The PDK used here is IHP SG13G2 with a modified .lib file: the timing, capacitance and power values were changed, while the .lef, .gds and wire RC files are unchanged. All results below are for the modified .lib, and differ from what the original PDK gives.

===== src/rtl/seq_multiplier_if.sv =====
// Handshake and operand/result bundle between control and the shift-add multiplier.
interface seq_multiplier_if #(
  parameter int unsigned WIDTH = 64
);
  logic             start;
  logic [WIDTH-1:0] A;
  logic [WIDTH-1:0] B;
  logic             busy;
  logic             done;
  logic [WIDTH-1:0] product_lo;
  logic [WIDTH-1:0] product_hi;

  modport master (
    output start, A, B,
    input  busy, done, product_lo, product_hi
  );

  modport slave (
    input  start, A, B,
    output busy, done, product_lo, product_hi
  );
endinterface


===== src/rtl/seq_multiplier.sv =====
// Unsigned shift-add multiplier, one ripple-carry add per cycle; WIDTH cycles per product.
// Serves MUL (product_lo) and UMULH (product_hi).
module seq_multiplier #(
  parameter int unsigned WIDTH = 64
) (
  input  logic             clk,
  input  logic             reset,
  seq_multiplier_if.slave  bus
);

  localparam int unsigned CW = (WIDTH > 1) ? $clog2(WIDTH) : 1;

  localparam logic [1:0] StIdle = 2'd0;
  localparam logic [1:0] StRun  = 2'd1;
  localparam logic [1:0] StDone = 2'd2;

  logic [1:0]       state_q, state_d;
  logic [WIDTH-1:0] mcand_q, mcand_d;
  logic [WIDTH-1:0] acc_hi_q, acc_hi_d;
  logic [WIDTH-1:0] acc_lo_q, acc_lo_d;
  logic [CW-1:0]    count_q, count_d;
  logic [WIDTH-1:0] prod_lo_q, prod_lo_d;
  logic [WIDTH-1:0] prod_hi_q, prod_hi_d;

  logic [WIDTH-1:0] addend;
  logic [WIDTH:0]   sum;
  logic             accept;
  logic             last_iter;

  // Ripple-carry adder; the carry-out lands in sum[WIDTH] and is shifted into the high half.
  always_comb begin
    logic carry;
    addend = acc_lo_q[0] ? mcand_q : '0;
    carry  = 1'b0;
    sum    = '0;
    for (int i = 0; i < int'(WIDTH); i++) begin
      sum[i] = acc_hi_q[i] ^ addend[i] ^ carry;
      carry  = (acc_hi_q[i] & addend[i]) | (carry & (acc_hi_q[i] ^ addend[i]));
    end
    sum[WIDTH] = carry;
  end

  assign accept    = bus.start && ((state_q == StIdle) || (state_q == StDone));
  assign last_iter = (count_q == CW'(WIDTH - 1));

  always_comb begin
    state_d   = state_q;
    mcand_d   = mcand_q;
    acc_hi_d  = acc_hi_q;
    acc_lo_d  = acc_lo_q;
    count_d   = count_q;
    prod_lo_d = prod_lo_q;
    prod_hi_d = prod_hi_q;

    unique case (state_q)
      StIdle, StDone: begin
        if (accept) begin
          state_d  = StRun;
          mcand_d  = bus.A;
          acc_hi_d = '0;
          acc_lo_d = bus.B;
          count_d  = '0;
        end else begin
          state_d = StIdle;
        end
      end
      StRun: begin
        acc_hi_d = sum[WIDTH:1];
        acc_lo_d = {sum[0], acc_lo_q[WIDTH-1:1]};
        count_d  = count_q + 1'b1;
        if (last_iter) begin
          state_d   = StDone;
          prod_hi_d = sum[WIDTH:1];
          prod_lo_d = {sum[0], acc_lo_q[WIDTH-1:1]};
        end
      end
      default: state_d = StIdle;
    endcase
  end

  always_ff @(posedge clk or posedge reset) begin
    if (reset) begin
      state_q   <= StIdle;
      mcand_q   <= '0;
      acc_hi_q  <= '0;
      acc_lo_q  <= '0;
      count_q   <= '0;
      prod_lo_q <= '0;
      prod_hi_q <= '0;
    end else begin
      state_q   <= state_d;
      mcand_q   <= mcand_d;
      acc_hi_q  <= acc_hi_d;
      acc_lo_q  <= acc_lo_d;
      count_q   <= count_d;
      prod_lo_q <= prod_lo_d;
      prod_hi_q <= prod_hi_d;
    end
  end

  // Status decoded straight from state so reset clears it without a clock edge.
  assign bus.busy       = (state_q == StRun);
  assign bus.done       = (state_q == StDone);
  assign bus.product_lo = prod_lo_q;
  assign bus.product_hi = prod_hi_q;

endmodule


===== src/flat_wrapper.sv =====
// flat-port wrapper written by rule: the top's interface ports become plain ports
module seq_multiplier_flat 
#(
  parameter int unsigned WIDTH = 64
)
  (clk, reset, bus_start, bus_A, bus_B, bus_busy, bus_done, bus_product_lo, bus_product_hi);
  seq_multiplier_if #(.WIDTH(WIDTH)) bus_i ();
  input  logic clk;
  input  logic reset;
  input wire logic [$bits(bus_i.start)-1:0] bus_start;
  input wire logic [$bits(bus_i.A)-1:0] bus_A;
  input wire logic [$bits(bus_i.B)-1:0] bus_B;
  output wire logic [$bits(bus_i.busy)-1:0] bus_busy;
  output wire logic [$bits(bus_i.done)-1:0] bus_done;
  output wire logic [$bits(bus_i.product_lo)-1:0] bus_product_lo;
  output wire logic [$bits(bus_i.product_hi)-1:0] bus_product_hi;
  assign bus_i.start = bus_start;
  assign bus_i.A = bus_A;
  assign bus_i.B = bus_B;
  assign bus_busy = bus_i.busy;
  assign bus_done = bus_i.done;
  assign bus_product_lo = bus_i.product_lo;
  assign bus_product_hi = bus_i.product_hi;
  seq_multiplier #(.WIDTH(WIDTH)) u_core (.clk(clk), .reset(reset), .bus(bus_i));
endmodule

===== config.mk =====
export PLATFORM = ihp-sg13g2
export DESIGN_NAME = seq_multiplier_flat
export DESIGN_NICKNAME = d
export VERILOG_FILES = /design/src/rtl/seq_multiplier_if.sv /design/src/rtl/seq_multiplier.sv /design/src/flat_wrapper.sv
export SDC_FILE = /design/constraint.sdc
export NUM_CORES = 1
export LEC_CHECK = 0
export BUFFER_PORTS_ARGS = -buffer_cell sg13g2_buf_2
export CAP_MARGIN = 20
export CORE_ASPECT_RATIO = 0.8
export CORE_MARGIN = 30
export CORE_UTILIZATION = 58
export DETAILED_ROUTE_END_ITERATION = 10
export GPL_TIMING_DRIVEN = 0
export LIB_FILES = /design/modified/sg13g2_stdcell_typ_1p20V_25C.lib
export MAX_ROUTING_LAYER = Metal4
export PLACE_DENSITY = 0.82
export SYNTH_ARGS = -nofsm -noshare
export SYNTH_HDL_FRONTEND = slang
export SYNTH_SLANG_ARGS = --single-unit

===== constraint.sdc =====
create_clock -name clk -period 19.8 [get_ports clk]
set_input_delay 3.96 -clock clk [delete_from_list [all_inputs] [get_ports clk]]
set_output_delay 3.96 -clock clk [all_outputs]
set_load 0.01 [all_outputs]

===== ihp-sg13g2_excerpts/config.mk =====
# Some lines of ihp-sg13g2/config.mk
# The design's config.mk overrides what is set with ?=.
export DONT_USE_CELLS += \
sg13g2_lgcp_1 \
sg13g2_sighold \
sg13g2_slgcp_1 \
sg13g2_dfrbp_2
export MIN_ROUTING_LAYER    ?= Metal2
export MAX_ROUTING_LAYER    ?= Metal5

===== ihp-sg13g2_excerpts/tech.lef =====
# Some lines of ihp-sg13g2/lef/sg13g2_tech.lef
LAYER Metal2
  TYPE ROUTING ;
  DIRECTION VERTICAL ;
  PITCH 0.48 ;
  WIDTH 0.20 ;
END Metal2
LAYER Metal3
  TYPE ROUTING ;
  DIRECTION HORIZONTAL ;
  PITCH 0.42 ;
  WIDTH 0.20 ;
END Metal3
LAYER Metal4
  TYPE ROUTING ;
  DIRECTION VERTICAL ;
  PITCH 0.48 ;
  WIDTH 0.20 ;
END Metal4
LAYER Metal5
  TYPE ROUTING ;
  DIRECTION HORIZONTAL ;
  PITCH 0.42 ;
  WIDTH 0.20 ;
END Metal5
# Some lines of ihp-sg13g2/lef/sg13g2_stdcell.lef
SITE CoreSite
  CLASS CORE ;
  SIZE 0.48 BY 3.78 ;
END CoreSite

===== ihp-sg13g2_excerpts/setRC.tcl =====
# Some lines of ihp-sg13g2/setRC.tcl
# kohm/um and pF/um, for estimates until the routed wires are extracted.
set_layer_rc -layer Metal2 -resistance 2.53519E-03 -capacitance 1.69121E-04
set_layer_rc -layer Metal3 -resistance 1.54329E-03 -capacitance 1.82832E-04
set_layer_rc -layer Metal4 -resistance 6.31424E-04 -capacitance 1.66454E-04
set_layer_rc -layer Metal5 -resistance 6.84051E-04 -capacitance 8.57431E-05
set_wire_rc -signal -resistance 2.07259E-03 -capacitance 1.73072E-04
set_wire_rc -clock -resistance 2.48603E-03 -capacitance 1.44812E-04

===== ihp-sg13g2_excerpts/modified/cells.lib =====
/* modified .lib (not the original values) */
/* An excerpt, not the whole library; the values are the modified ones that the flow read. It holds,
   for a selection of cell families, the type with the most instances after synthesis (run 1). It
   also covers part of the worst setup path after layout (run 1). Some of that path's arcs have
   their delay table, with only the index points near the path's slews and loads. The other tables
   are samples, cut to their first index points. Other cells, attributes and tables are omitted. */
/* /design/modified/sg13g2_stdcell_typ_1p20V_25C.lib (modified) */
library (sg13g2_stdcell_typ_1p20V_25C) {
  delay_model : table_lookup;
  capacitive_load_unit (1,pf);
  leakage_power_unit : "1pW";
  time_unit : "1ns";
  voltage_unit : "1V";
  input_threshold_pct_fall : 50;
  input_threshold_pct_rise : 50;
  nom_voltage : 1.2;
  output_threshold_pct_fall : 50;
  output_threshold_pct_rise : 50;
  slew_lower_threshold_pct_fall : 20;
  slew_lower_threshold_pct_rise : 20;
  slew_upper_threshold_pct_fall : 80;
  slew_upper_threshold_pct_rise : 80;
  power_lut_template (POWER_7x7ds1) {
    variable_1 : input_transition_time;
    variable_2 : total_output_net_capacitance;
  }
  lu_table_template (TIMING_DELAY_7x7ds1) {
    variable_1 : input_net_transition;
    variable_2 : total_output_net_capacitance;
  }
  power_lut_template (passive_POWER_7x1ds1) {
    variable_1 : input_transition_time;
  }
  cell (sg13g2_a21oi_1) {
    area : 9.072;
    cell_leakage_power : 84.713;
    pin (Y) {
      direction : "output";
      function : "!((A1*A2)+B1)";
      max_capacitance : 0.3;
      timing () {
        related_pin : "A1";
        timing_sense : negative_unate;
        timing_type : combinational;
        cell_rise (TIMING_DELAY_7x7ds1) {
          index_1 ("0.0186, 0.0966");
          index_2 ("0.001, 0.0234");
          values ( \
            "0.0708344, 0.269842", \
            "0.109698, 0.318855" \
          );
        }
      }
    }
    pin (A1) {
      direction : "input";
      capacitance : 0.00298378;
    }
    pin (A2) {
      direction : "input";
      capacitance : 0.003019;
    }
    pin (B1) {
      direction : "input";
      capacitance : 0.00284951;
    }
  }
  cell (sg13g2_and2_1) {
    area : 9.072;
    cell_leakage_power : 207.791;
    pin (X) {
      direction : "output";
      function : "(A*B)";
      max_capacitance : 0.3;
      timing () {
        related_pin : "A";
        timing_sense : positive_unate;
        timing_type : combinational;
        cell_rise (TIMING_DELAY_7x7ds1) {
          index_1 ("0.0186, 0.0966, 0.174");
          index_2 ("0.001, 0.0234, 0.039");
          values ( \
            "0.0841978, 0.171554, 0.227057", \
            "0.125079, 0.213671, 0.269077", \
            "0.151906, 0.241548, 0.297241" \
          );
        }
      }
    }
    pin (A) {
      direction : "input";
      capacitance : 0.00205947;
    }
    pin (B) {
      direction : "input";
      capacitance : 0.00205426;
    }
  }
  cell (sg13g2_buf_1) {
    area : 7.2576;
    cell_leakage_power : 147.825;
    pin (X) {
      direction : "output";
      function : "A";
      max_capacitance : 0.3;
      timing () {
        related_pin : "A";
        timing_sense : positive_unate;
        timing_type : combinational;
        cell_fall (TIMING_DELAY_7x7ds1) {
          index_1 ("0.0186, 0.0966");
          index_2 ("0.0234, 0.039, 0.0648, 0.108");
          values ( \
            "0.166152, 0.219872, 0.308259, 0.456065", \
            "0.218889, 0.272711, 0.361169, 0.508993" \
          );
        }
      }
    }
    pin (A) {
      direction : "input";
      capacitance : 0.00203705;
    }
  }
  cell (sg13g2_buf_2) {
    area : 9.072;
    pin (X) {
      direction : "output";
      function : "A";
      max_capacitance : 0.6;
      timing () {
        related_pin : "A";
        timing_sense : positive_unate;
        timing_type : combinational;
        cell_rise (TIMING_DELAY_7x7ds1) {
          index_1 ("0.0966, 0.174, 0.3294");
          index_2 ("0.001, 0.0468");
          values ( \
            "0.144003, 0.253673", \
            "0.181309, 0.293261", \
            "0.2353, 0.353764" \
          );
        }
      }
    }
    pin (A) {
      direction : "input";
      capacitance : 0.00235733;
    }
  }
  cell (sg13g2_dfrbpq_1) {
    area : 48.9888;
    cell_leakage_power : 576.883;
    pin (Q) {
      direction : "output";
      function : "IQ";
      max_capacitance : 0.3;
      timing () {
        related_pin : "CLK";
        timing_sense : non_unate;
        timing_type : rising_edge;
        cell_rise (TIMING_DELAY_7x7ds1) {
          index_1 ("0.0186, 0.0966, 0.174");
          index_2 ("0.001, 0.0234, 0.039");
          values ( \
            "0.248536, 0.352274, 0.421146", \
            "0.308274, 0.412926, 0.481983", \
            "0.349088, 0.453548, 0.522587" \
          );
        }
      }
    }
    pin (CLK) {
      direction : "input";
      capacitance : 0.00332362;
      internal_power () {
        rise_power (passive_POWER_7x1ds1) {
          index_1 ("0.0186, 0.0966, 0.174");
          values ( \
            "0.00784323, 0.00756895, 0.0075877" \
          );
        }
      }
    }
    pin (D) {
      direction : "input";
      capacitance : 0.00170354;
    }
    pin (RESET_B) {
      direction : "input";
      capacitance : 0.00610399;
    }
    ff (IQ,IQN) {
      clear : "RESET_B'";
      clocked_on : "CLK";
      next_state : "D";
    }
  }
  cell (sg13g2_inv_1) {
    area : 5.4432;
    cell_leakage_power : 66.1534;
    pin (Y) {
      direction : "output";
      function : "!(A)";
      max_capacitance : 0.3;
      timing () {
        related_pin : "A";
        timing_sense : negative_unate;
        timing_type : combinational;
        cell_rise (TIMING_DELAY_7x7ds1) {
          index_1 ("0.174, 0.3294");
          index_2 ("0.001, 0.0234, 0.039");
          values ( \
            "0.0736944, 0.239935, 0.314743", \
            "0.0915605, 0.3175, 0.411857" \
          );
        }
      }
    }
    pin (A) {
      direction : "input";
      capacitance : 0.0030395;
    }
  }
  cell (sg13g2_mux2_1) {
    area : 18.144;
    cell_leakage_power : 234.022;
    pin (X) {
      direction : "output";
      function : "(!S*A0)+(S*A1)";
      max_capacitance : 0.3;
      timing () {
        related_pin : "A0";
        timing_sense : positive_unate;
        timing_type : combinational;
        cell_rise (TIMING_DELAY_7x7ds1) {
          index_1 ("0.0186, 0.0966, 0.174");
          index_2 ("0.001, 0.0234, 0.039");
          values ( \
            "0.099536, 0.188509, 0.244435", \
            "0.144279, 0.233672, 0.289719", \
            "0.174726, 0.265244, 0.321472" \
          );
        }
      }
    }
    pin (A0) {
      direction : "input";
      capacitance : 0.00244688;
    }
    pin (A1) {
      direction : "input";
      capacitance : 0.00253846;
    }
    pin (S) {
      direction : "input";
      capacitance : 0.00444427;
    }
  }
  cell (sg13g2_nand2_1) {
    area : 7.2576;
    cell_leakage_power : 125.118;
    pin (Y) {
      direction : "output";
      function : "!(A*B)";
      max_capacitance : 0.3;
      internal_power () {
        related_pin : "B";
        rise_power (POWER_7x7ds1) {
          index_1 ("0.0186, 0.0966");
          index_2 ("0.001, 0.0234");
          values ( \
            "0.00203324, 0.00218702", \
            "0.00187423, 0.00204513" \
          );
        }
      }
    }
    pin (A) {
      direction : "input";
      capacitance : 0.00300137;
    }
    pin (B) {
      direction : "input";
      capacitance : 0.00309724;
    }
  }
  cell (sg13g2_nand2b_1) {
    area : 9.072;
    pin (Y) {
      direction : "output";
      function : "!(!A_N*B)";
      max_capacitance : 0.3;
      timing () {
        related_pin : "B";
        timing_sense : negative_unate;
        timing_type : combinational;
        cell_fall (TIMING_DELAY_7x7ds1) {
          index_1 ("0.0186, 0.0966, 0.174");
          index_2 ("0.001, 0.0234, 0.039");
          values ( \
            "0.0480764, 0.168283, 0.249507", \
            "0.0776848, 0.213317, 0.295716", \
            "0.0957909, 0.252515, 0.33902" \
          );
        }
      }
    }
    pin (A_N) {
      direction : "input";
      capacitance : 0.00233187;
    }
    pin (B) {
      direction : "input";
      capacitance : 0.00314638;
    }
  }
  cell (sg13g2_nor2_1) {
    area : 7.2576;
    cell_leakage_power : 102.825;
    pin (Y) {
      direction : "output";
      function : "!(A+B)";
      max_capacitance : 0.3;
      timing () {
        related_pin : "A";
        timing_sense : negative_unate;
        timing_type : combinational;
        cell_rise (TIMING_DELAY_7x7ds1) {
          index_1 ("0.0186, 0.0966, 0.174");
          index_2 ("0.001, 0.0234, 0.039");
          values ( \
            "0.0625024, 0.257646, 0.391417", \
            "0.0977598, 0.30402, 0.43824", \
            "0.116917, 0.344482, 0.480415" \
          );
        }
      }
    }
    pin (A) {
      direction : "input";
      capacitance : 0.00243254;
    }
    pin (B) {
      direction : "input";
      capacitance : 0.00233525;
    }
  }
  cell (sg13g2_o21ai_1) {
    area : 9.072;
    cell_leakage_power : 91.1808;
    pin (Y) {
      direction : "output";
      function : "!((A1+A2)*B1)";
      max_capacitance : 0.3;
      timing () {
        related_pin : "A1";
        timing_sense : negative_unate;
        timing_type : combinational;
        cell_rise (TIMING_DELAY_7x7ds1) {
          index_1 ("0.0186, 0.0966");
          index_2 ("0.001, 0.0234");
          values ( \
            "0.070852, 0.237045", \
            "0.101069, 0.271394" \
          );
        }
      }
      internal_power () {
        related_pin : "B1";
        rise_power (POWER_7x7ds1) {
          index_1 ("0.0186, 0.0966");
          index_2 ("0.001, 0.0234, 0.039");
          values ( \
            "0.001519, 0.00197964, 0.0019728", \
            "0.00138144, 0.00176794, 0.00180289" \
          );
        }
      }
    }
    pin (A1) {
      direction : "input";
      capacitance : 0.00300068;
    }
    pin (A2) {
      direction : "input";
      capacitance : 0.00297313;
    }
    pin (B1) {
      direction : "input";
      capacitance : 0.00285657;
    }
  }
  cell (sg13g2_or2_1) {
    area : 9.072;
    cell_leakage_power : 81.5754;
    pin (X) {
      direction : "output";
      function : "(A+B)";
      max_capacitance : 0.3;
      timing () {
        related_pin : "A";
        timing_sense : positive_unate;
        timing_type : combinational;
        cell_rise (TIMING_DELAY_7x7ds1) {
          index_1 ("0.0186, 0.0966");
          index_2 ("0.001, 0.0234");
          values ( \
            "0.0501664, 0.108883", \
            "0.0832421, 0.142425" \
          );
        }
      }
    }
    pin (A) {
      direction : "input";
      capacitance : 0.00227125;
    }
    pin (B) {
      direction : "input";
      capacitance : 0.00211335;
    }
  }
  cell (sg13g2_xnor2_1) {
    area : 14.5152;
    cell_leakage_power : 149.971;
    pin (Y) {
      direction : "output";
      function : "!(A^B)";
      max_capacitance : 0.3;
      timing () {
        related_pin : "A";
        timing_sense : non_unate;
        timing_type : combinational;
        cell_rise (TIMING_DELAY_7x7ds1) {
          index_1 ("0.0186, 0.0966, 0.174");
          index_2 ("0.001, 0.0234");
          values ( \
            "0.0549401, 0.188279", \
            "0.0827572, 0.220769", \
            "0.100038, 0.248831" \
          );
        }
      }
    }
    pin (A) {
      direction : "input";
      capacitance : 0.00579044;
    }
    pin (B) {
      direction : "input";
      capacitance : 0.00524096;
    }
  }
}

Results with the modified .lib:
== Cells and area after synthesis (run 1), for the excerpt's cell types ==
Instances and area
  dfrbpq_1: number 328, total area 16068.3 sq um
  nand2_1: number 326, total area 2366.0 sq um
  o21ai_1: number 302, total area 2739.7 sq um
  buf_1: number 196, total area 1422.5 sq um
  a21oi_1: number 128, total area 1161.2 sq um
  mux2_1: number 111, total area 2014.0 sq um
  xnor2_1: number 84, total area 1219.3 sq um
  nor2_1: number 74, total area 537.1 sq um
  inv_1: number 52, total area 283.0 sq um
  and2_1: number 23, total area 208.7 sq um
  buf_2: number 12, total area 108.9 sq um
  or2_1: number 10, total area 90.7 sq um
  nand2b_1: number 7, total area 63.5 sq um
  other types (22): number 283, total area 3276.0 sq um
  total: number 1936, total area 31558.8 sq um

== Worst setup path after layout (run 1), arc by arc ==
Extracted parasitics: loads include the wires, and delays are computed at the effective capacitance, not at the whole load.
Launch
  kind: register to output
  launch clock arrival: 0.5320 ns
Arcs
  dfrbpq_1: timing arc CLK->Q, transitions rise->rise, input wire delay 0.0000 ns, input slew 0.0430 ns, output load 0.0110 pF, cell delay 0.3136 ns
  nand2b_1: timing arc B->Y, transitions rise->fall, input wire delay 0.0001 ns, input slew 0.0857 ns, output load 0.0023 pF, cell delay 0.0814 ns
  buf_1: timing arc A->X, transitions fall->fall, input wire delay 0.0000 ns, input slew 0.0446 ns, output load 0.0516 pF, cell delay 0.2797 ns
  inv_1: timing arc A->Y, transitions fall->rise, input wire delay 0.0009 ns, input slew 0.2527 ns, output load 0.0054 pF, cell delay 0.1216 ns
  buf_1: timing arc A->X, transitions rise->rise, input wire delay 0.0000 ns, input slew 0.0995 ns, output load 0.0552 pF, cell delay 0.3671 ns
  buf_1: timing arc A->X, transitions rise->rise, input wire delay 0.0004 ns, input slew 0.3527 ns, output load 0.0084 pF, cell delay 0.2448 ns
  buf_1: timing arc A->X, transitions rise->rise, input wire delay 0.0000 ns, input slew 0.0807 ns, output load 0.0644 pF, cell delay 0.3945 ns
  buf_1: timing arc A->X, transitions rise->rise, input wire delay 0.0012 ns, input slew 0.4096 ns, output load 0.0171 pF, cell delay 0.2995 ns
  buf_2: timing arc A->X, transitions rise->rise, input wire delay 0.0002 ns, input slew 0.1294 ns, output load 0.0170 pF, cell delay 0.1982 ns
End of the path
  data arrival time: 2.8355 ns
  required time: 15.8400 ns
  setup slack: 13.0045 ns

Results with the modified .lib:
==> results of run 1 <==
## metal layers
metal / track usage (%) / up-vias
Metal1: - / 7617
Metal2: 27.5 / 7285
Metal3: 18.7 / 650
Metal4: 0.693 / 0
Metal5: - / -
## report_power, final
part,switching [mW],total [mW],internal [mW]
combinational,0.564,0.921,0.357
clock,0.206,0.592,0.386
sequential,0.0645,0.937,0.873
total,0.834,2.45,1.62
## registers in the layout, summed over array words and instances (netlist names)
name,cells
u_core.acc_hi_q,64
u_core.acc_lo_q,64
u_core.bus.product_hi,64
u_core.bus.product_lo,64
u_core.mcand_q,64
u_core.count_q,6
u_core.state_q,2
## cells in the mapped netlist, types with 17 or more instances
library cell / count / area (um2)
sg13g2_nand2_1: 326 / 2370
sg13g2_mux2_1: 111 / 2010
sg13g2_a21oi_1: 128 / 1160
sg13g2_and2_1: 23 / 209
sg13g2_xor2_1: 38 / 552
sg13g2_inv_1: 52 / 283
sg13g2_dfrbpq_1: 328 / 16100
sg13g2_nor2b_1: 72 / 653
sg13g2_buf_1: 196 / 1420
sg13g2_nor2_1: 74 / 537
sg13g2_xnor2_1: 84 / 1220
sg13g2_nor3_1: 33 / 299
sg13g2_a21o_1: 17 / 216
sg13g2_a22oi_1: 22 / 239
sg13g2_o21ai_1: 302 / 2740
## path summary, 6_finish.rpt
kind                                           start                   endpoint
max                                u_core.state_q[0]                   bus_busy
min                        u_core.bus.product_hi[20]  u_core.bus.product_hi[20]
max in group asynchronous                      reset  u_core.bus.product_hi[45]
min reg2reg                u_core.bus.product_hi[20]  u_core.bus.product_hi[20]
max reg2reg                       u_core.acc_lo_q[0]  u_core.bus.product_hi[37]
min in group asynchronous                      reset  u_core.bus.product_lo[13]
## through the flow
stage	cell area [um2]	total power, mW
after global placement	33900	1.80
after floorplan	31600	1.58
after CTS	37400	2.43
after global routing	37400	2.58
after detailed placement	35000	1.84
final	37400	2.45
## kinds of logic (layout without fill, tap and decap cells)
kind of cell              after synthesis  count (layout)  share of synthesized area [%]
AOI/OAI and AO/OA                     491             491                           14.8
and+or+nand+nor                       607             607                           15.7
muxes                                 111             111                           6.38
buffers and inverters                 277             741                           6.55
DFF                                   328             328                           50.9
xor gates and xnor gates              122             122                           5.61
## worst register-to-register path: stages (launching register included)
cell and delay [ps]:
sg13g2_dfrbpq_1 280, sg13g2_buf_4 190, sg13g2_buf_1 420, sg13g2_buf_2 300
sg13g2_buf_1 380, sg13g2_buf_2 360, sg13g2_buf_1 470, sg13g2_buf_1 340
sg13g2_buf_1 520, sg13g2_buf_1 420, sg13g2_buf_1 530, sg13g2_buf_1 280
sg13g2_buf_1 280, sg13g2_buf_1 290, sg13g2_buf_1 480, sg13g2_nand2_1 220
sg13g2_xnor2_1 150, sg13g2_xnor2_1 160, sg13g2_o21ai_1 130
## layout make-up
cell class,count,area [um2],area share (%)
Timing Repair Buffer,407,3430,9.17
Sequential cell,328,16100,43.0
Multi-Input combinational cell,1331,13400,35.9
Inverter,53,294,0.786
Clock buffer,57,2390,6.39
Buffer,224,1770,4.74
==> impl.org, run 1 <==
** Clock tree
- Inserted Clock Buffers :: 50
- Maximum buffer depth of the clock tree :: 3
- CTS placed an instance of sg13g2_buf_8 at the clock tree root.
- Count of clock tree sinks :: around 330
- TritonCTS built the clock tree.
- Clk slew on worst S/H paths :: 40 ps
- H-Tree Depth :: 3
- After clock tree synthesis, the repair step resized 0 gates.
- Post-CTS timing repair inserted 0 buffers for setup.
- Number of hold buffers added after cts :: 0
- Clock insertion delay at the later pin of the skew report :: 540 ps

** Placement
- Detailed-placement wirelength estimate :: 61.7 mm
- Quantity of I/O buffers inserted on ports :: 260
- OpenSTA, run right after detailed placement, puts the worst setup slack at approximately 13000 ps.
- Weighted congestion reported at the end of routability-driven placement :: 0.697
- In this run, placement finished with an instance count of 2343.

** Drt
- Avg WL per Cell :: around 33 um
- Metal4 routed WL :: 4.58 mm
- Via density per instance :: between 6 and 7
- Starting DRT DRC Count :: 1129
- Total routed wire length on the Metal2 layer :: between 30 and 40 mm
- Signal routing reaches up to Metal4.
- Overall routed net length :: a little under 80 mm
- Metal3 routed WL :: 35.4 mm
- In the routed design, unresolved DRC markers number 0.
- Routed via count :: 15552
- Number of iterations in the first detailed-routing pass :: 6
- The detail route stage leaves a number of antenna-violating nets equal to 0.

** Cells and area
- The net count of the finished layout is between 2000 and 3000.
- Fill cells in the final layout number 2515.
- The count of cells in the finished layout, fillers not included, comes to 2400.
- Most used cells in the layout excluding fill and tap cells :: sg13g2_buf_1, sg13g2_dfrbpq_1, sg13g2_nand2_1
- Antenna cell count :: 0
- The area growth from synthesis to layout is 18.4%.
- Most common cell after layout, fill and taps aside :: sg13g2_buf_1
- Cells fill 69.1% of the core in the end.
- The post-route netlist has 14.9% of its cells at a drive strength greater than 1.

** Synthesis
- The most used flip-flop cell after synthesis is sg13g2_dfrbpq_1.
- Synthesis inferred about 330 register bits.
- A synthesized cell averages 16.3 um2.
- After synthesis the cells add up to 31600 um2.
- The number of nets handed over by synthesis was 2067.
- For this run, the number of Yosys warnings is 1.
- Summing the sequential cell areas from Yosys gives 50.9% of the chip area.
- Gate count of the mapped netlist :: 1936
- Unique masters post-synth :: 35

** Timing
- Final hold vios :: 0
- The clock arrives with 17.5 ps of skew.
- Setup violations remaining at the end of the flow were counted as 0.
- Unrepaired setup endpoints after global routing :: no
- The worst path uses 34.3% of the clock period.
- Timing would allow up to 147 MHz.
- Max-slew headroom at the worst pin :: 75.5%
- Hold timing on the final database bottoms out at a slack of 437 ps.
- Clock period minus final worst setup slack :: 6800 ps
- Number of max-fanout violations in the final report :: 0
- The total count of max-transition violations in the final report was 0.
- Pin slew with the least headroom to its limit :: 613 ps
- Setup TNS after final layout :: 0 ps
- Final worst setup slack :: about 13000 ps

** Run status
- The run finished with clean final reports.

** Worst setup path
- The critical path goes through nand2b_1 > buf_1 > inv_1 > buf_1 > buf_1 > buf_1 > buf_1 > buf_2.
- In this run the worst path has a maximum fanout of 8.
- Crit start category :: flop
- The largest single stage delay on the critical path is roughly 390 ps.
- Worst-case reg-to-reg path depth :: 18
- The critical path in this run is classified as flop to output pin.
- Number of buffers and inverters on the critical path :: 7
- Worst endpoint required time :: 15840 ps
- By instance count, the cell type seen most on the critical path is sg13g2_buf_1.
- For this design, the slowest cell found on the critical path is sg13g2_buf_1.
- In this design, the largest share of critical-path delay is due to buffers and inverters.
- STA puts the critical path data arrival time at 2840 ps.
- The setup check on the worst reg-to-reg path leaves a slack of 13390 ps.
- Cell depth of the worst setup path :: 8
- STA classifies the critical path endpoint as an output pin.

** GRT
- Wire length of the first global-routing pass :: 116 mm
- Overall overflow remaining after global route :: 0
- Number of global-route vias before repair :: 15557
- Antenna violations before repair :: 0
- In the global route stage, overall resource usage came out at 15.9%.
- Entering global routing, the biggest net connects 9 pins.

** Floorplan
- Measured along the y axis, the die boundary spans 269 um.
- Die W :: 321 um
- Core box area :: 54100 um2
- The die covers 86200 um2.
- Top-Level Pins :: around 260
- Starting Density :: 58.3%
- Across the placement rows, the number of tap cells is 0.
- FP Rows :: 55

** Power
- Worst ir drop on vdd :: 1.52 mV
- Dividing total power by cell area gives a power density of 65.6 nW/um2.
- Summed over all cells, the static leakage comes to between 1000 and 1500 nW.

** Flow run
- Max-cap violations in this run came to 0.

** Hold path
- Hold-critical path depth :: 2
- The path class of the tightest hold or removal check is flop to flop.
Note: power is estimated with default switching activity, not from simulation.
==> run 2, diff against run 1 <==
--- a/config.mk
+++ b/config.mk
@@ -5,16 +5,17 @@
 export SDC_FILE = /design/constraint.sdc
 export NUM_CORES = 1
 export LEC_CHECK = 0
+export ABC_AREA = 1
 export BUFFER_PORTS_ARGS = -buffer_cell sg13g2_buf_2
 export CAP_MARGIN = 20
 export CORE_ASPECT_RATIO = 0.8
 export CORE_MARGIN = 30
-export CORE_UTILIZATION = 58
+export CORE_UTILIZATION = 57
 export DETAILED_ROUTE_END_ITERATION = 10
 export GPL_TIMING_DRIVEN = 0
 export LIB_FILES = /design/modified/sg13g2_stdcell_typ_1p20V_25C.lib
 export MAX_ROUTING_LAYER = Metal4
-export PLACE_DENSITY = 0.82
+export PLACE_DENSITY = 0.83
 export SYNTH_ARGS = -nofsm -noshare
 export SYNTH_HDL_FRONTEND = slang
 export SYNTH_SLANG_ARGS = --single-unit
==> constraint.sdc (replaced) <==
create_clock -name clk -period 6.5 [get_ports clk]
set_input_delay 1.3 -clock clk [delete_from_list [all_inputs] [get_ports clk]]
set_output_delay 1.3 -clock clk [all_outputs]
set_load 0.01 [all_outputs]
Results with the modified .lib:
==> run 2 against run 1 <==
Against the previous run:
- the run now ends with setup timing unresolved
- clock-buffer cell count did not move
- synthesized cell count decreased by 22%
- sequential power grew to 3.4 times the previous value
- core utilization is 1.0 points higher
- via count is 18% lower
- routed wire length fell by 16%
- sequential share of layout area up 4.4 points
- largest cell class unchanged
==> impl.org, run 2 <==
** Placement
- Summing all placed instances gives a cell area of 31100 um2.
- Quantity of I/O buffers inserted on ports :: between 200 and 300
- After legalization and detailed placement, the total HPWL measured around 52 mm.
- Routability-driven placement finished with a final weighted congestion of 0.733.

** Synthesis
- Most instantiated library cell after synthesis :: sg13g2_dfrbpq_1
- The synthesized design contains ~330 register bits.
- Summed over its instances, the top area cell type makes up approximately 58% of the synthesized netlist area.
- Unique masters post-synth :: 18
- Per-instance average area after synthesis :: 18.3 um2
- Counting every instance in the synthesized netlist gives 1514.
- Count of warnings emitted by yosys :: 1
- The synthesized netlist occupies a cell area of about 28000 um2.
- Sorting the synthesized cells by how often they occur yields sg13g2_dfrbpq_1, sg13g2_nand2_1, sg13g2_o21ai_1, sg13g2_nand2_2, sg13g2_xnor2_1.
- By area the synthesized netlist is led by sg13g2_dfrbpq_1, sg13g2_nand2_1, sg13g2_o21ai_1, sg13g2_xnor2_1, sg13g2_nand2_2.
- The biggest area contributor in the post-synthesis netlist is sg13g2_dfrbpq_1.
- Sequential area share after synthesis :: 58.1%
- When the netlist entered floorplanning its net count stood at 1645.
- The most used flip-flop cell after synthesis is sg13g2_dfrbpq_1.

** Clock tree
- Clk slew on worst S/H paths :: 40 ps
- TritonCTS built the clock tree.
- Inserted Clock Buffers :: 50
- Maximum buffer depth of the clock tree :: 3
- Number of hold buffers added after cts :: 0
- Clock insertion delay at the later pin of the skew report :: approximately 530 ps
- Count of clock tree sinks :: 328
- H-Tree Depth :: 3
- Root buffer cell :: sg13g2_buf_8

** GRT
- The via count of the first global-routing pass came to about 13000.
- For this run the aggregate overflow at the end of global routing stands at 0.
- Total global-route track usage :: 14.8%
- The first global-routing pass estimated 97.7 mm of wire.
- The initial antenna violation count was 0.
- Maximum number of pins on one net before global-route repair :: 9

** Timing
- The number of max-fanout violations in the final report was 0.
- Worst hold-check slack :: 441 ps
- Clock period minus final worst setup slack :: 9780 ps
- Unrepaired setup endpoints after global routing :: yes
- Timing would allow up to 102 MHz.
- Max-slew headroom at the worst pin :: between 80% and 90%
- Setup violations remaining at the end of the flow were counted as 50.
- Final period utilization :: 150%
- Max-slew violation count :: 0
- Final worst setup slack :: -3280 ps
- The clock arrives with 16.0 ps of skew.
- At the pin with the least slew margin, the transition time is 475 ps.
- Final hold vios :: 0

** Drt
- For this block, the via count after detailed routing is 12678.
- In this run the remaining antenna-violating nets after routing total 0.
- Overall routed net length :: 66.1 mm
- After the first detailed-routing iteration, the DRC count stood at 887.
- Avg WL per Cell :: around 33 um
- Post-route DRC :: 0
- In the routed layout, each cell is associated on average with a via count of 6.26.
- Number of iterations in the first detailed-routing pass :: 5

** Floorplan
- Area of the die :: 78700 um2
- The floorplan step set the die height to around 260 um.
- FP Rows :: 52
- ~260 I/O pins were placed.
- Die W :: 306 um
- For this configuration, the core starts out at a cell density of 57.3%.
- The total area inside the core boundary comes to 48300 um2.
- Tap cells :: 0

** Cells and area
- Final core area utilization :: between 70% and 80%
- Most common cell after layout, fill and taps aside :: sg13g2_dfrbpq_1
- Share of layout cells above drive strength 1 :: 23.5%
- The number of antenna diodes in the final layout is 0.
- The net count of the finished layout is ~2200.
- Relative to the synthesized area, the layout overhead comes to 22.4%.
- The library cells used most frequently in the layout, excluding fill and tap cells, are sg13g2_dfrbpq_1, sg13g2_nand2_1, sg13g2_buf_2.
- After routing the design area is 33900 um2.

** Worst setup path
- In this design, the stage delay of the slowest critical-path cell is 340 ps.
- Among all stages on the critical path, the largest delay is contributed by sg13g2_dfrbpq_2.
- Crit start category :: flop
- Nature of the critical path endpoint :: flop
- Highest fanout seen on the critical path :: 2
- Most Frequent Cell on Critical Path :: sg13g2_nand2_2
- Type of the worst setup path :: flop to flop
- At the worst endpoint, the arrival time is between 10000 and 15000 ps.
- Number of buffers and inverters on the critical path :: 2
- Worst endpoint required time :: 6840 ps
- Crit path max-delay family :: simple AND/OR/NAND/NOR gates

** Run status
- The final reports fail on setup timing.
- The flow ran to the end, but the final reports show violations.

** Power
- Static Leakage :: about 1200 nW
- Worst ir drop on vdd :: 5.41 mV
- Power spread over the standard cell area amounts to 233 nW/um2.

** Flow run
- Count of maximum capacitance violations :: 0

** Hold path
- The path class of the tightest hold or removal check is flop to flop.
-- run 2: cell count changes after synthesis, moves of 27 or more --
cell and change:
sg13g2_mux2_1 -46, sg13g2_inv_1 +27, sg13g2_buf_1 -121, sg13g2_nand3_1 +49, sg13g2_o21ai_1 -75, sg13g2_xnor2_1 +41, sg13g2_xor2_1 -37, sg13g2_nand2_2 +128
sg13g2_nor2_1 -72, sg13g2_nor2b_1 -71, sg13g2_a21oi_1 -128, sg13g2_nand2_1 -27
-- run 2: final cells by class --
class	count	area (um2)
inverter	79	435
multi-input combinational	1015	10400
sequential	328	16100
clock buffer	57	2390
fill	2160	14400
timing repair buffer	453	3810
buffer	92	751
-- run 2: routing by layer --
layer	share of wire, %	vias up	track usage (%)	routed length (um)
Metal5	0	-	-	0
Metal4	3.8	0	0.335	2490
Metal3	45	363	17.1	29500
Metal2	52	5973	26.5	34100
Metal1	-	6342	-	-
-- run 2: kinds of logic (layout without fill, tap and decap cells) --
logic type / count (synthesis) / count (layout) / synth area share (%)
DFF: 328 / 328 / 58.1
muxes: 65 / 65 / 4.26
xor gates and xnor gates: 126 / 126 / 6.61
AOI/OAI and AO/OA: 292 / 292 / 10.5
buffers and inverters: 171 / 681 / 4.27
and+or+nand+nor: 532 / 532 / 16.3
-- run 2: final timing paths --
| kind | cells past startpoint | start | slack [ps] | endpoint |
|---|---|---|---|---|
| max | 131 | u_core.acc_lo_q[0] | -3280 | u_core.bus.product_hi[63] |
| min | 2 | u_core.bus.product_hi[18] | 440 | u_core.bus.product_hi[18] |
| max reg2reg | 131 | u_core.acc_lo_q[0] | -3280 | u_core.bus.product_hi[63] |
| min reg2reg | 2 | u_core.bus.product_hi[18] | 440 | u_core.bus.product_hi[18] |
| max in group asynchronous | 6 | reset | 3510 | u_core.mcand_q[37] |
| min in group asynchronous | 3 | reset | 1550 | u_core.count_q[5] |
-- run 2: power breakdown --
part | internal [mW] | switching, mW | total, mW
combinational | 1.23 | 1.72 | 2.95
sequential | 2.79 | 0.361 | 3.15
clock | 1.18 | 0.621 | 1.80
total | 5.20 | 2.70 | 7.90
-- run 2: per-stage QoR --
stage,power [mW],setup TNS [ps],instances,worst slack [ps]
floorplan,5.04,-49580,1514,-2340
global placement,5.74,-74180,1774,-2990
detailed placement,5.95,-113210,1923,-3870
CTS,7.82,-89100,2001,-3360
global route,8.33,-129060,2024,-4160
finish,7.90,-89450,2024,-3280
-- run 2: worst reg2reg max path: cells and delay by family (launching register included) --
family | cells | stage delay (ps)
and+or+nand+nor | 128 | 8850
AOI/OAI and AO/OA | 1 | 150
DFF | 1 | 340
buffers and inverters | 2 | 210
-- run 2: repair_timing --
action | 4_1_cts | 5_1_grt
pin swaps | 0 | 2
setup endpoints to repair | 58 | 62
setup buffers | 21 | 26
resized for setup | 7 | 7
